File: src/rtl/display7_scan.sv
// Time-multiplexed 7-segment driver: NUM_DIGITS common-anode digits share one segment bus.
// Inputs are snapshotted on load. Leading-zero blanking, per-digit blink and dp, and a blank state when disabled.
module display7_scan #(
  parameter int NUM_DIGITS    = 4,
  parameter int SCAN_DIV      = 50000,
  parameter int BLINK_DIV     = 250,
  parameter int AN_ACTIVE_LOW = 1
) (
  input  logic                    clk,
  input  logic                    reset,
  input  logic [4*NUM_DIGITS-1:0] digits,
  input  logic                    load,
  input  logic [NUM_DIGITS-1:0]   dp_mask,
  input  logic [NUM_DIGITS-1:0]   blink_mask,
  input  logic                    blank_lz,
  input  logic                    displayativo,
  output logic [6:0]              seg,
  output logic                    dp,
  output logic [NUM_DIGITS-1:0]   an
);
  localparam int IW = $clog2(NUM_DIGITS);
  localparam int PW = (SCAN_DIV > 1) ? $clog2(SCAN_DIV) : 1;
  localparam int BW = (BLINK_DIV > 1) ? $clog2(BLINK_DIV) : 1;
  localparam logic [PW-1:0] PMAX = PW'(SCAN_DIV - 1);
  localparam logic [BW-1:0] BMAX = BW'(BLINK_DIV - 1);
  localparam logic [IW-1:0] IMAX = IW'(NUM_DIGITS - 1);
  localparam logic [NUM_DIGITS-1:0] AN_OFF = {NUM_DIGITS{AN_ACTIVE_LOW != 0}};

  logic [PW-1:0]             presc;
  logic [IW-1:0]             idx;
  logic [BW-1:0]             bcnt;
  logic                      phase_on;
  logic [4*NUM_DIGITS-1:0]   snap_digits;
  logic [NUM_DIGITS-1:0]     snap_dp;
  logic [NUM_DIGITS-1:0]     snap_blink;

  logic                      tick;
  logic [NUM_DIGITS:0]       zero_from;
  logic [NUM_DIGITS-1:0]     sel_oh;
  logic [3:0]                code;
  logic                      cur_dp;
  logic                      blank;

  function automatic logic [6:0] decode(input logic [3:0] c);
    case (c)
      4'd0:    decode = 7'b1000000;
      4'd1:    decode = 7'b1111001;
      4'd2:    decode = 7'b0100100;
      4'd3:    decode = 7'b0110000;
      4'd4:    decode = 7'b0011001;
      4'd5:    decode = 7'b0010010;
      4'd6:    decode = 7'b0000010;
      4'd7:    decode = 7'b1111000;
      4'd8:    decode = 7'b0000000;
      4'd9:    decode = 7'b0010000;
      default: decode = 7'b1111111;
    endcase
  endfunction

  assign tick = (presc == PMAX);

  // zero_from[i] is set when snapshot digits i..NUM_DIGITS-1 are all zero.
  always_comb begin
    zero_from             = '0;
    zero_from[NUM_DIGITS] = 1'b1;
    for (int i = NUM_DIGITS - 1; i >= 0; i--)
      zero_from[i] = zero_from[i+1] & (snap_digits[4*i +: 4] == 4'd0);
  end

  always_comb begin
    sel_oh = '0;
    code   = '0;
    cur_dp = 1'b0;
    blank  = 1'b0;
    for (int i = 0; i < NUM_DIGITS; i++) begin
      if (idx == IW'(i)) begin
        sel_oh[i] = 1'b1;
        code      = snap_digits[4*i +: 4];
        cur_dp    = snap_dp[i];
        blank     = (blank_lz && (i != 0) && zero_from[i]) ||
                    (snap_blink[i] && !phase_on);
      end
    end
  end

  always_ff @(posedge clk) begin
    if (reset) begin
      presc       <= '0;
      idx         <= '0;
      bcnt        <= '0;
      phase_on    <= 1'b1;
      snap_digits <= '0;
      snap_dp     <= '0;
      snap_blink  <= '0;
      seg         <= 7'b1111111;
      dp          <= 1'b1;
      an          <= AN_OFF;
    end else begin
      presc <= tick ? '0 : presc + 1'b1;
      if (tick) begin
        idx <= (idx == IMAX) ? '0 : idx + 1'b1;
        if (bcnt == BMAX) begin
          bcnt     <= '0;
          phase_on <= ~phase_on;
        end else begin
          bcnt <= bcnt + 1'b1;
        end
      end
      if (load) begin
        snap_digits <= digits;
        snap_dp     <= dp_mask;
        snap_blink  <= blink_mask;
      end
      // Outputs use pre-edge state so an and seg always move together.
      if (!displayativo) begin
        seg <= 7'b1111111;
        dp  <= 1'b1;
        an  <= AN_OFF;
      end else begin
        seg <= blank ? 7'b1111111 : decode(code);
        dp  <= blank ? 1'b1 : ~cur_dp;
        an  <= sel_oh ^ AN_OFF;
      end
    end
  end
endmodule

File: config.mk
export PLATFORM = ihp-sg13g2
export DESIGN_NAME = display7_scan
export DESIGN_NICKNAME = d
export VERILOG_FILES = /design/src/rtl/display7_scan.sv
export SDC_FILE = /design/constraint.sdc
export NUM_CORES = 1
export LEC_CHECK = 0
export CAP_MARGIN = 20
export CORE_UTILIZATION = 62
export DETAILED_ROUTE_END_ITERATION = 8
export DONT_BUFFER_PORTS = 1
export PLACE_DENSITY = 0.82
export SLEW_MARGIN = 20
export SYNTH_ARGS = -nofsm -noshare
export SYNTH_HDL_FRONTEND = slang
export SYNTH_SLANG_ARGS = --single-unit
File: constraint.sdc
create_clock -name clk -period 1.3 [get_ports clk]
set_input_delay 0.195 -clock clk [delete_from_list [all_inputs] [get_ports clk]]
set_output_delay 0.195 -clock clk [all_outputs]
set_load 0.005 [all_outputs]
# Word-level counts from Yosys, hierarchy flattened
# Memory sizes are Yosys's and may differ from the RTL's. A register that Yosys moved wholly into a read port is not among the register bits.
# Cells that the tools add are included.
[word_totals] reg_bits=56 romBits=112 in_bits=29 wordCells=61 mem_count=1
[mem_list] name="(no name shown)" depth=16 width=7 read_ports=1 rd_ports_with_merged_regs=1 wr=0 line_no="45" text="case (c)"
[op_classes] add_sub_neg=3 n_eq_ne=5 n_mux=18 bitwise=6 n_reduce_logical=19
[op_table] cell="$add 16x1->16 const B" count=1
[op_table] cell="$eq 16x16->1 const B" count=1
[op_table] cell="$mux 4" count=4
[op_table] cell="$logic_not 4->1" count=3
[op_table] cell="$mux 1" count=12
[op_table] cell="$add 8x1->8 const B" count=1
[op_table] cell="$eq 8x8->1 const B" count=1
[op_table] cell="$mux 8" count=1
[op_table] cell="$logic_and 1x1->1" count=7
[op_table] cell="$eq 2x2->1 const B" count=2
[op_table] cell="$not 4->4" count=1
[op_table] cell="$reduce_or 2->1" count=2
[op_table] cell="$logic_or 1x1->1" count=3
[op_table] cell="$not 1->1" count=3
[op_table] cell="$reduce_or 3->1" count=1
[op_table] cell="$add 2x1->2 const B" count=1
[op_table] cell="$and 1x1->1" count=2
[op_table] cell="$eq 2x1->1 const B" count=1
[op_table] cell="$logic_not 2->1" count=1
[op_table] cell="$mux 2" count=1
[op_table] cell="$reduce_and 2->1" count=1
[op_table] cell="$logic_not 1->1" count=1

# Logic depth before layout (Yosys ltp)
# Gate-level depths: netlist of run 1.
[logic_depth] word_depth=9 depth_mapped=7 mapped_depth_nobuf=5

# Worst setup path after synthesis of run 1
# OpenSTA, ideal clock, no wires.
[synth_path] path_type="reg-to-reg" start="register presc[1]" end="register bcnt[1]" t_arrival_ns=1.062 required_ns=1.174 slack_ns=0.112 stages_incl_launch_ff=8 path_buffers=2 period_less_slack_ns=1.188 cell_sequence="dfrbpq_1 -> nand4_1 -> buf_4 -> nor4_2 -> nand3_1 -> buf_4 -> or3_2 -> a21oi_1"
[synth_between] elab_chain_cells=1
[synth_lines] item="start: declaration" line_no="29" text="logic [PW-1:0] presc;"
[synth_lines] item="start signal: assignment" line_no="99" text="presc <= tick ? '0 : presc + 1'b1;"
[synth_lines] item="$eq 16x16->1" line_no="60" text="assign tick = (presc == PMAX);"
[synth_lines] item="end signal: assignment" line_no="106" text="bcnt <= bcnt + 1'b1;"
[synth_lines] item="end: declaration" line_no="31" text="logic [BW-1:0] bcnt;"
# Every way passes these cells.
# A chain may end at the register's enable or synchronous reset.

# Final worst setup path of run 1
[layout_path] start="register presc[3]" end="register bcnt[5]"
# The elaborated chain is that of the path after synthesis.

==> results of run 1 <==
==> what timing repair did <==
action,4_1_cts,5_1_grt
endpoints found under the setup margin,0,22
setup buffers,0,7
resized for setup,0,4
endpoints found under the hold margin,38,2
hold buffers,50,2
==> power by group through the flow <==
stage	Clock [mW]	Sequential, mW	Combinational, mW
finish	1.47	2.68	0.253
global route	1.57	2.68	0.274
CTS	1.46	2.67	0.223
detailed placement	0	2.70	0.122
global placement	0	2.70	0.117
floorplan	0	2.69	0.121
==> routing by layer <==
layer | routed length (um) | up-vias
Metal1 | - | 1348
Metal2 | 6300 | 1253
Metal3 | 4540 | 168
Metal4 | 997 | 0
Metal5 | 0 | -
==> registers in the layout, indices dropped and copies added (netlist names) <==
name         flops
presc           16
snap_blink       4
snap_digits     16
snap_dp          4
seg              7
idx              2
bcnt             8
dp               1
phase_on         1
an               4
==> logic make-up after synthesis <==
logic type             after synthesis  synth area share, %
AO/OA/AOI/OAI                       46                 7.52
XOR/XNOR                            21                 5.45
buffers and inverters               25                 3.57
flip-flops                          63                 55.2
multiplexers                         7                 4.41
other                                1                0.130
AND/OR/NAND/NOR                    152                 23.7
==> worst max path at each step <==
stage               startpoint  endpoint  slack (ns)  cells after the start
finish                presc[3]   bcnt[5]        0.06                      7
global placement      presc[2]  presc[9]        0.13                      8
floorplan             presc[1]   bcnt[1]        0.11                      7
detailed placement    presc[2]   bcnt[4]        0.07                      7
global route           bcnt[3]   bcnt[6]       -0.01                      7
CTS                   presc[2]   bcnt[4]        0.04                      7
==> final cells by class <==
type / instances / area, um^2 / area share, %
Inverter: 9 / 49.0 / 0.662
Clock buffer: 17 / 392 / 5.30
Timing Repair Buffer: 82 / 1100 / 14.9
Multi-Input combinational cell: 226 / 2310 / 31.2
Tie cell: 63 / 457 / 6.18
Clock inverter: 1 / 5.44 / 0.0735
Sequential cell: 63 / 3090 / 41.8
==> per-stage QoR <==
step | std cells | hold WS [ns] | instance area, um^2
3_5_place_dp | 378 | 0.260 | 6050
6_report | 461 | 0.0190 | 7400
5_1_grt | 461 | 0.00142 | 7400
2_1_floorplan | 377 | 0.279 | 6040
3_3_place_gp | 378 | 0.258 | 6050
4_1_cts | 446 | 0.00111 | 7260
==> placed cells by master, fill, tap and decap left out <==
cell           netlist  final
nor3_1               4      4
buf_4                2      3
buf_8                1     17
nor2_1              33     33
dfrbpq_2             0      2
a22oi_1              2      2
or3_2                1      1
or2_1                2      2
nor4_1               4      4
a21oi_1             33     32
or4_1                3      3
dlygate4sd3_1        0     52
xnor2_1              9      9
mux2_1               1      1
buf_2                2      2
nand3b_1             1      1
o21ai_1             11     11
a21oi_2              0      1
nor2b_1              6      6
buf_1               11     25
nand2_1             46     46
tiehi                1     63
nor3_2               2      2
nand2b_1            27     27
xor2_1              12     12
and2_1               3      3
nand3_1              9      9
and4_1               1      1
dfrbpq_1            63     61
nand4_1              8      8
nor4_2               2      2
inv_1                9     10
mux4_1               6      6
==> worst max-delay path: cells and delay by family (launching register included) <==
kind / cells / cell delay (ns)
AO/OA/AOI/OAI: 1 / 0.08
buffers and inverters: 2 / 0.26
AND/OR/NAND/NOR: 4 / 0.60
flip-flops: 1 / 0.19
==> impl_metrics.py, run 1 <==
metrics = {
    "pwr": {
        "ir_drop_mv": 7.24,
        "p_int_mw": 3.72,
        "combPwrFrac_pct": 5.7,
        "switching_share_pct": 15.5,
        "p_seq_share_pct": 60.9,
        "p_leak_nw": 137,
        "p_total_mw": 4.40,
        "p_per_area_nw_per_um2": 594,
        "p_clk_share_pct": 33.4,
        "switchingPower_mw": 0.680,
    },
    "floorplan": {
        "die_w_um": 130,
        "rows": 24,
        "dieHeight_um": 130,
        "num_tap_cells": 0,
        "core_um2": 8580,
        "die-area_um2": 16900,
        "initial_core_util_pct": 65.2,
        "io-pin-count": 41,
    },
    "min_path": {
        "min_path_type": "in2reg",
        "worstHoldEndpoint": "snap_digits[8]",
        "min_from": "load",
        "min_path_cells": 2,
    },
    "yosys": {
        "ys_seq_elements": 63,
        "netlist_area_um2": 5590,
        "ys_top_cells_by_area": "dfrbpq_1 55%, nand2_1 6.0%, a21oi_1 5.4%, nand2b_1 4.4%, nor2_1 4.3%",
        "yosysTopAreaCellShare_pct": 55.2,
        "ys_seq_area_share_pct": 55.2,
        "syn_area_per_cell_um2": 17.8,
        "synth.distinct_cells": 30,
        "synth_ff_type": "dfrbpq_1",
        "yosys_warnings": 1,
        "synth_cells": 315,
        "synth.most_common_cell": "dfrbpq_1",
        "yosys.area.top_type": "dfrbpq_1",
        "yosys-top-cells-count": "63 x dfrbpq_1, 46 x nand2_1, 33 x a21oi_1, 33 x nor2_1, 27 x nand2b_1",
    },
    "timing": {
        "min_period_ns": 1.24,
        "report.final.slew_viol_count": 0,
        "hold_viol": 0,
        "setup_violations": 0,
        "tightest_slew_ns": 0.294,
        "slew_headroom_pct": 88.3,
        "fmax_mhz": 808,
        "setup_slack_ns": 0.0626,
        "clock_skew_ns": 0.00448,
        "fin_crit_sh_pct": 95.2,
        "finalSetupTns_ns": 0,
        "drv_fanout": 1,
    },
    "final_layout": {
        "nFillCells": 259,
        "area_growth_pct": 32.3,
        "nNetsFinal": 491,
        "antennaDiodeCount": 0,
        "layout-drive-gt1-share_pct": 6.51,
        "utilization_pct": 86.3,
    },
    "worst_setup_path": {
        "worstReg2RegStart": "presc[3]",
        "cpMaxStageDelayCell": "dfrbpq_2",
        "crit_type": "reg2reg",
        "start_kind": "flop",
        "slowest_delay_ns": 0.19,
        "required_ns": 1.50,
        "worstRegToRegCells": 7,
        "r2r-end": "bcnt[5]",
        "path_cells": "nand4_1, buf_4, nor4_2, nand3_1, buf_4, or4_1, a21oi_2",
        "crit_top_cell": "buf_4",
        "rrSetupSlack_ns": 0.06,
        "endpoint_kind": "flop",
        "crit_fanout": 8,
        "critPathArrivalTime_ns": 1.44,
    },
    "placement": {
        "routabilityCongestion": 0.505,
        "hpwl_um": 5950,
        "port_buffers": 0,
        "post-place-ws_ns": 0.0747,
    },
    "clocking": {
        "clockBufferDepth": 2,
        "clkTransAtPathRegs_ns": 0.03,
        "cts_tree": "done",
        "cts-buffers-inserted": 17,
        "root_buffer": "buf_4",
        "cts_sinks": 63,
        "cts_htree_levels": 4,
        "clk_latency_ns": 0.33,
    },
    "detailed_routing": {
        "avgViaCountPerCell": 6.01,
        "routedWlPerCell_um": 25.7,
        "drc_errors": 0,
        "drt_first_pass_iters": 4,
        "initialDrtViolationCount": 334,
        "drt-total-wl_um": 11800,
        "vias": 2769,
        "drtAntennaViolNets": 0,
    },
    "global_route": {
        "antenna_found_initial": 0,
        "overflow": 0,
        "grt.busiest_layer": "Metal2",
        "grt_use_metal4_pct": 0.798,
        "grt.metal2_usage_pct": 24.9,
        "grt_pass1_vias": 2551,
        "grtUsagemetal3_pct": 12.2,
        "grt_pass1_wl_um": 16900,
        "track_usage_pct": 9.00,
        "grt_max_degree": 49,
    },
    "job": {
        "max-cap-violations": 0,
    },
    "run_status": {
        "status": "finished, violations left",
        "violations": "fanout limit",
    },
}
Note: power is estimated with default switching activity, not from simulation.
==> run 2: changes to the inputs <==
- CORE_UTILIZATION: 62 -> 40
- PLACE_DENSITY: 0.82 -> unset
==> impl_metrics.py, run 2 (same netlist as run 1, synthesis figures left out) <==
metrics = {
    "global_route": {
        "grt_pass1_vias": 2560,
        "grt_pass1_wl_um": 15500,
        "grt_max_degree": 49,
        "overflow": 0,
        "track_usage_pct": 5.84,
        "antenna_found_initial": 0,
    },
    "detailed_routing": {
        "vias": 2469,
        "drc_errors": 0,
        "initialDrtViolationCount": 105,
        "drt-total-wl_um": 9600,
        "routedWlPerCell_um": 21.0,
        "drtAntennaViolNets": 0,
        "drt_first_pass_iters": 4,
        "avgViaCountPerCell": 5.39,
    },
    "clocking": {
        "root_buffer": "buf_4",
        "clk_latency_ns": 0.33,
        "clkTransAtPathRegs_ns": 0.03,
        "clockBufferDepth": 2,
        "cts_tree": "done",
        "cts_sinks": 63,
        "cts_htree_levels": 4,
        "cts-buffers-inserted": 17,
    },
    "timing": {
        "min_period_ns": 1.25,
        "holdWs_ns": 0.0119,
        "finalSetupTns_ns": 0,
        "fmax_mhz": 802,
        "slew_headroom_pct": 90.4,
        "tightest_slew_ns": 0.241,
        "rsz0062_at_grt": "yes",
        "setup_slack_ns": 0.0532,
        "report.final.slew_viol_count": 0,
        "drv_fanout": 1,
        "fin_crit_sh_pct": 95.9,
        "hold_viol": 0,
        "clock_skew_ns": 0.00339,
        "setup_violations": 0,
    },
    "worst_setup_path": {
        "r2r-end": "presc[15]",
        "rrSetupSlack_ns": 0.05,
        "worstReg2RegStart": "presc[3]",
        "crit_fanout": 5,
        "crit_type": "reg2reg",
        "cpMaxStageDelayCell": "dfrbpq_1",
        "endpoint_kind": "flop",
        "critPathArrivalTime_ns": 1.45,
        "slowest_delay_ns": 0.19,
        "worstRegToRegCells": 7,
        "required_ns": 1.51,
        "path_cells": "nand4_1, buf_2, nor4_1, buf_2, nand4_1, xor2_1, nor2_1",
        "endpoint": "presc[15]",
        "start_kind": "flop",
        "cp-startpoint": "presc[3]",
    },
    "final_layout": {
        "layout-drive-gt1-share_pct": 5.90,
        "nFillCells": 698,
        "antennaDiodeCount": 0,
        "register_area_um2": 3090,
        "top_regs": "presc x16, snap_digits x16, bcnt x8",
        "final_cell_mix": "63 x dfrbpq_1, 63 x tiehi, 53 x dlygate4sd3_1",
        "multi_input_area_um2": 2300,
        "nNetsFinal": 488,
        "area_growth_pct": 31.7,
        "final_cells": 458,
    },
    "pwr": {
        "p_per_area_nw_per_um2": 593,
        "p_leak_nw": 422,
        "p_total_mw": 4.37,
        "ir_drop_mv": 9.47,
    },
    "floorplan": {
        "dieHeight_um": 153,
        "die-area_um2": 23500,
        "core_um2": 13300,
        "initial_core_util_pct": 41.9,
        "die_w_um": 153,
        "num_tap_cells": 0,
        "rows": 30,
        "io-pin-count": 41,
    },
    "job": {
        "max-cap-violations": 0,
    },
    "placement": {
        "routabilityCongestion": 0.486,
        "post-place-ws_ns": 0.0328,
        "port_buffers": 0,
        "hpwl_um": 6110,
        "placedCellCount": 378,
    },
    "run_status": {
        "violations": "fanout limit",
        "status": "finished, violations left",
    },
    "min_path": {
        "min_path_type": "in2reg",
    },
}
==> run 2: changes by cell type in the layout (fill, tap and decap cells not counted) <==
cell,change
buf_1,-4
dfrbpq_1,+2
dlygate4sd3_1,+1
buf_2,+1
a21oi_2,-1
a21oi_1,+1
buf_8,-1
dfrbpq_2,-2
==> run 2: timing repair <==
action,4_1_cts,5_1_grt
hold buffers,50,3
setup buffers,0,3
hold endpoints to repair,38,4
setup endpoints to repair,0,19
resized for setup,0,2
==> run 2: cell type report <==
cell class	count	area share, %
Sequential cell	63	41.9
Tie cell	63	6.21
Inverter	9	0.665
Timing Repair Buffer	79	14.6
Multi-Input combinational cell	226	31.2
Clock inverter	1	0.0739
Clock buffer	17	5.32
==> run 2: routing by layer <==
layer	up-vias	GRT usage [%]	routed length (um)
Metal1	1344	-	-
Metal2	1094	14.4	5130
Metal3	31	9.55	4340
Metal4	0	0	130
Metal5	-	0	0
==> run 2: worst min path at each step <==
stage / slack [ns] / cells past startpoint / start / end
floorplan: 0.28 / 1 / presc[0] / presc[0]
global placement: 0.27 / 1 / reset / bcnt[5]
detailed placement: 0.28 / 1 / reset / presc[5]
CTS: 0.003 / 2 / reset / phase_on
global route: 0.02 / 2 / load / snap_blink[0]
finish: 0.01 / 2 / load / snap_digits[1]
==> run 2: metrics by stage <==
step | util (%) | cell area, um^2
global placement | 45.2 | 6030
detailed placement | 45.2 | 6030
finish | 55.2 | 7360
global route | 55.2 | 7360
CTS | 54.3 | 7250
floorplan | - | 6040
==> run 2: report_power, final <==
part | switching (mW) | internal (mW)
sequential | 0.0240 | 2.65
clock | 0.528 | 0.928
combinational | 0.0993 | 0.142
==> run 2: worst max-delay path, delay by kind of cell (launching register included) <==
kind,cells,cell delay (ns)
buffers and inverters,2,0.27
XOR/XNOR,1,0.13
AND/OR/NAND/NOR,4,0.53
flip-flops,1,0.19
==> run 3: changes to the inputs <==
- CORE_UTILIZATION: 40 -> 52
- PLACE_DENSITY: unset -> 0.7
- RECOVER_POWER: unset -> 100
==> impl_metrics.py, run 3 (same netlist as run 1, synthesis figures left out) <==
metrics = {
    "floorplan": {
        "core_um2": 10500,
        "dieHeight_um": 139,
        "die_w_um": 139,
        "rows": 27,
        "num_tap_cells": 0,
        "io-pin-count": 41,
        "initial_core_util_pct": 53.1,
        "die-area_um2": 19200,
    },
    "global_route": {
        "grt_max_degree": 49,
        "antenna_found_initial": 0,
        "grt_pass1_wl_um": 15800,
        "overflow": 0,
        "grt_pass1_vias": 2571,
        "track_usage_pct": 7.38,
    },
    "detailed_routing": {
        "drtAntennaViolNets": 0,
        "drt_first_pass_iters": 4,
        "vias": 2462,
        "drc_errors": 0,
        "routedWlPerCell_um": 22.3,
        "initialDrtViolationCount": 146,
        "avgViaCountPerCell": 5.45,
        "drt-total-wl_um": 10100,
    },
    "worst_setup_path": {
        "start_kind": "flop",
        "slowest_delay_ns": 0.20,
        "required_ns": 1.50,
        "crit_type": "reg2reg",
        "crit_fanout": 8,
        "critPathArrivalTime_ns": 1.44,
        "cpMaxStageDelayCell": "dfrbpq_1",
        "rrSetupSlack_ns": 0.06,
        "r2r-end": "bcnt[4]",
        "worst-path-buf-inv": 3,
        "worstReg2RegStart": "presc[2]",
        "cp_top_family": "simple AND/OR/NAND/NOR gates",
        "endpoint_kind": "flop",
        "worstRegToRegCells": 8,
        "path_cells": "nand4_1, buf_2, nor4_2, nand3_1, buf_4, buf_1, o21ai_1, a21oi_1",
    },
    "min_path": {
        "min_path_type": "in2reg",
        "worstHoldEndpoint": "snap_digits[15]",
        "min_from": "load",
        "min_path_cells": 2,
    },
    "timing": {
        "setup_slack_ns": 0.0630,
        "slew_headroom_pct": 89.9,
        "drv_fanout": 1,
        "fin_crit_sh_pct": 95.2,
        "fmax_mhz": 808,
        "report.final.slew_viol_count": 0,
        "min_period_ns": 1.24,
        "hold_viol": 0,
        "rsz0062_at_grt": "yes",
        "clock_skew_ns": 0.00478,
        "tightest_slew_ns": 0.253,
        "setup_violations": 0,
    },
    "pwr": {
        "p_per_area_nw_per_um2": 596,
        "p_leak_nw": 251,
        "p_total_mw": 4.37,
        "ir_drop_mv": 6.83,
    },
    "clocking": {
        "cts_tree": "done",
        "clkTransAtPathRegs_ns": 0.03,
        "clk_latency_ns": 0.33,
        "clockBufferDepth": 2,
        "cts_htree_levels": 4,
        "cts_sinks": 63,
        "root_buffer": "buf_4",
        "cts-buffers-inserted": 17,
    },
    "placement": {
        "hpwl_um": 5880,
        "routabilityCongestion": 0.503,
        "port_buffers": 0,
        "post-place-ws_ns": 0.0574,
    },
    "final_layout": {
        "layout-drive-gt1-share_pct": 6.64,
        "area_growth_pct": 31.1,
        "utilization_pct": 69.6,
        "antennaDiodeCount": 0,
        "final_cell_mix": "63 x dfrbpq_1, 63 x tiehi, 51 x dlygate4sd3_1",
        "top_regs": "presc x16, snap_digits x16, bcnt x8",
        "nNetsFinal": 482,
    },
    "run_status": {
        "violations": "fanout limit",
        "status": "finished, violations left",
    },
    "job": {
        "max-cap-violations": 0,
    },
}
[run 3: cell count changes in the layout (fill, tap and decap cells not counted), sizes merged]
cell         change
dlygate4sd3      -2
buf              -4
[run 3: metal layers]
layer,vias to the layer above,wire length [um],track usage (%)
Metal1,1327,-,-
Metal2,1084,5520,19.8
Metal3,51,4110,10.5
Metal4,0,436,0.438
Metal5,-,0,0
[run 3: worst max-delay path by stage]
stage | from | endpoint | slack, ns | depth (start not counted)
detailed placement | presc[1] | presc[6] | 0.06 | 7
global placement | presc[1] | presc[11] | 0.09 | 6
floorplan | presc[1] | bcnt[1] | 0.11 | 7
finish | presc[2] | bcnt[4] | 0.06 | 8
CTS | presc[1] | bcnt[4] | 0.02 | 7
global route | presc[2] | bcnt[4] | -0.04 | 8
[run 3: power breakdown]
group / total, mW / internal, mW / switching [mW]
Sequential: 2.67 / 2.65 / 0.0258
Clock: 1.45 / 0.927 / 0.526
Combinational: 0.240 / 0.139 / 0.101
Total: 4.37 / 3.71 / 0.653
[run 3: through the flow]
| step | setup TNS [ns] | cells | hold WS (ns) | instance area [um^2] |
|---|---|---|---|---|
| finish | 0 | 452 | 0.0114 | 7330 |
| global route | -0.111 | 452 | 0.000569 | 7330 |
| detailed placement | 0 | 376 | 0.259 | 6030 |
| global placement | 0 | 376 | 0.258 | 6030 |
| CTS | 0 | 443 | 0.000995 | 7220 |
| floorplan | 0 | 377 | 0.279 | 6040 |
[run 3: cell type report]
| class | count | area [um^2] |
|---|---|---|
| Clock buffer | 17 | 392 |
| Clock inverter | 1 | 5.44 |
| Fill cell | 472 | 3200 |
| Inverter | 9 | 49.0 |
| Multi-Input combinational cell | 226 | 2320 |
| Sequential cell | 63 | 3090 |
| Tie cell | 63 | 457 |
| Timing Repair Buffer | 73 | 1030 |
[run 3: worst register-to-register path: cells and delay by family, from the launching register on]
| family | cells | stage delay [ns] |
|---|---|---|
| flops | 1 | 0.20 |
| compound gates | 2 | 0.20 |
| buf+inv | 3 | 0.32 |
| simple gates | 3 | 0.38 |
[run 3: timing repair]
item | CTS | global route
setup endpoints to repair | 0 | 22
setup buffers | 0 | 1
hold endpoints to repair | 38 | 2
resized for setup | 0 | 5
hold buffers | 49 | 2
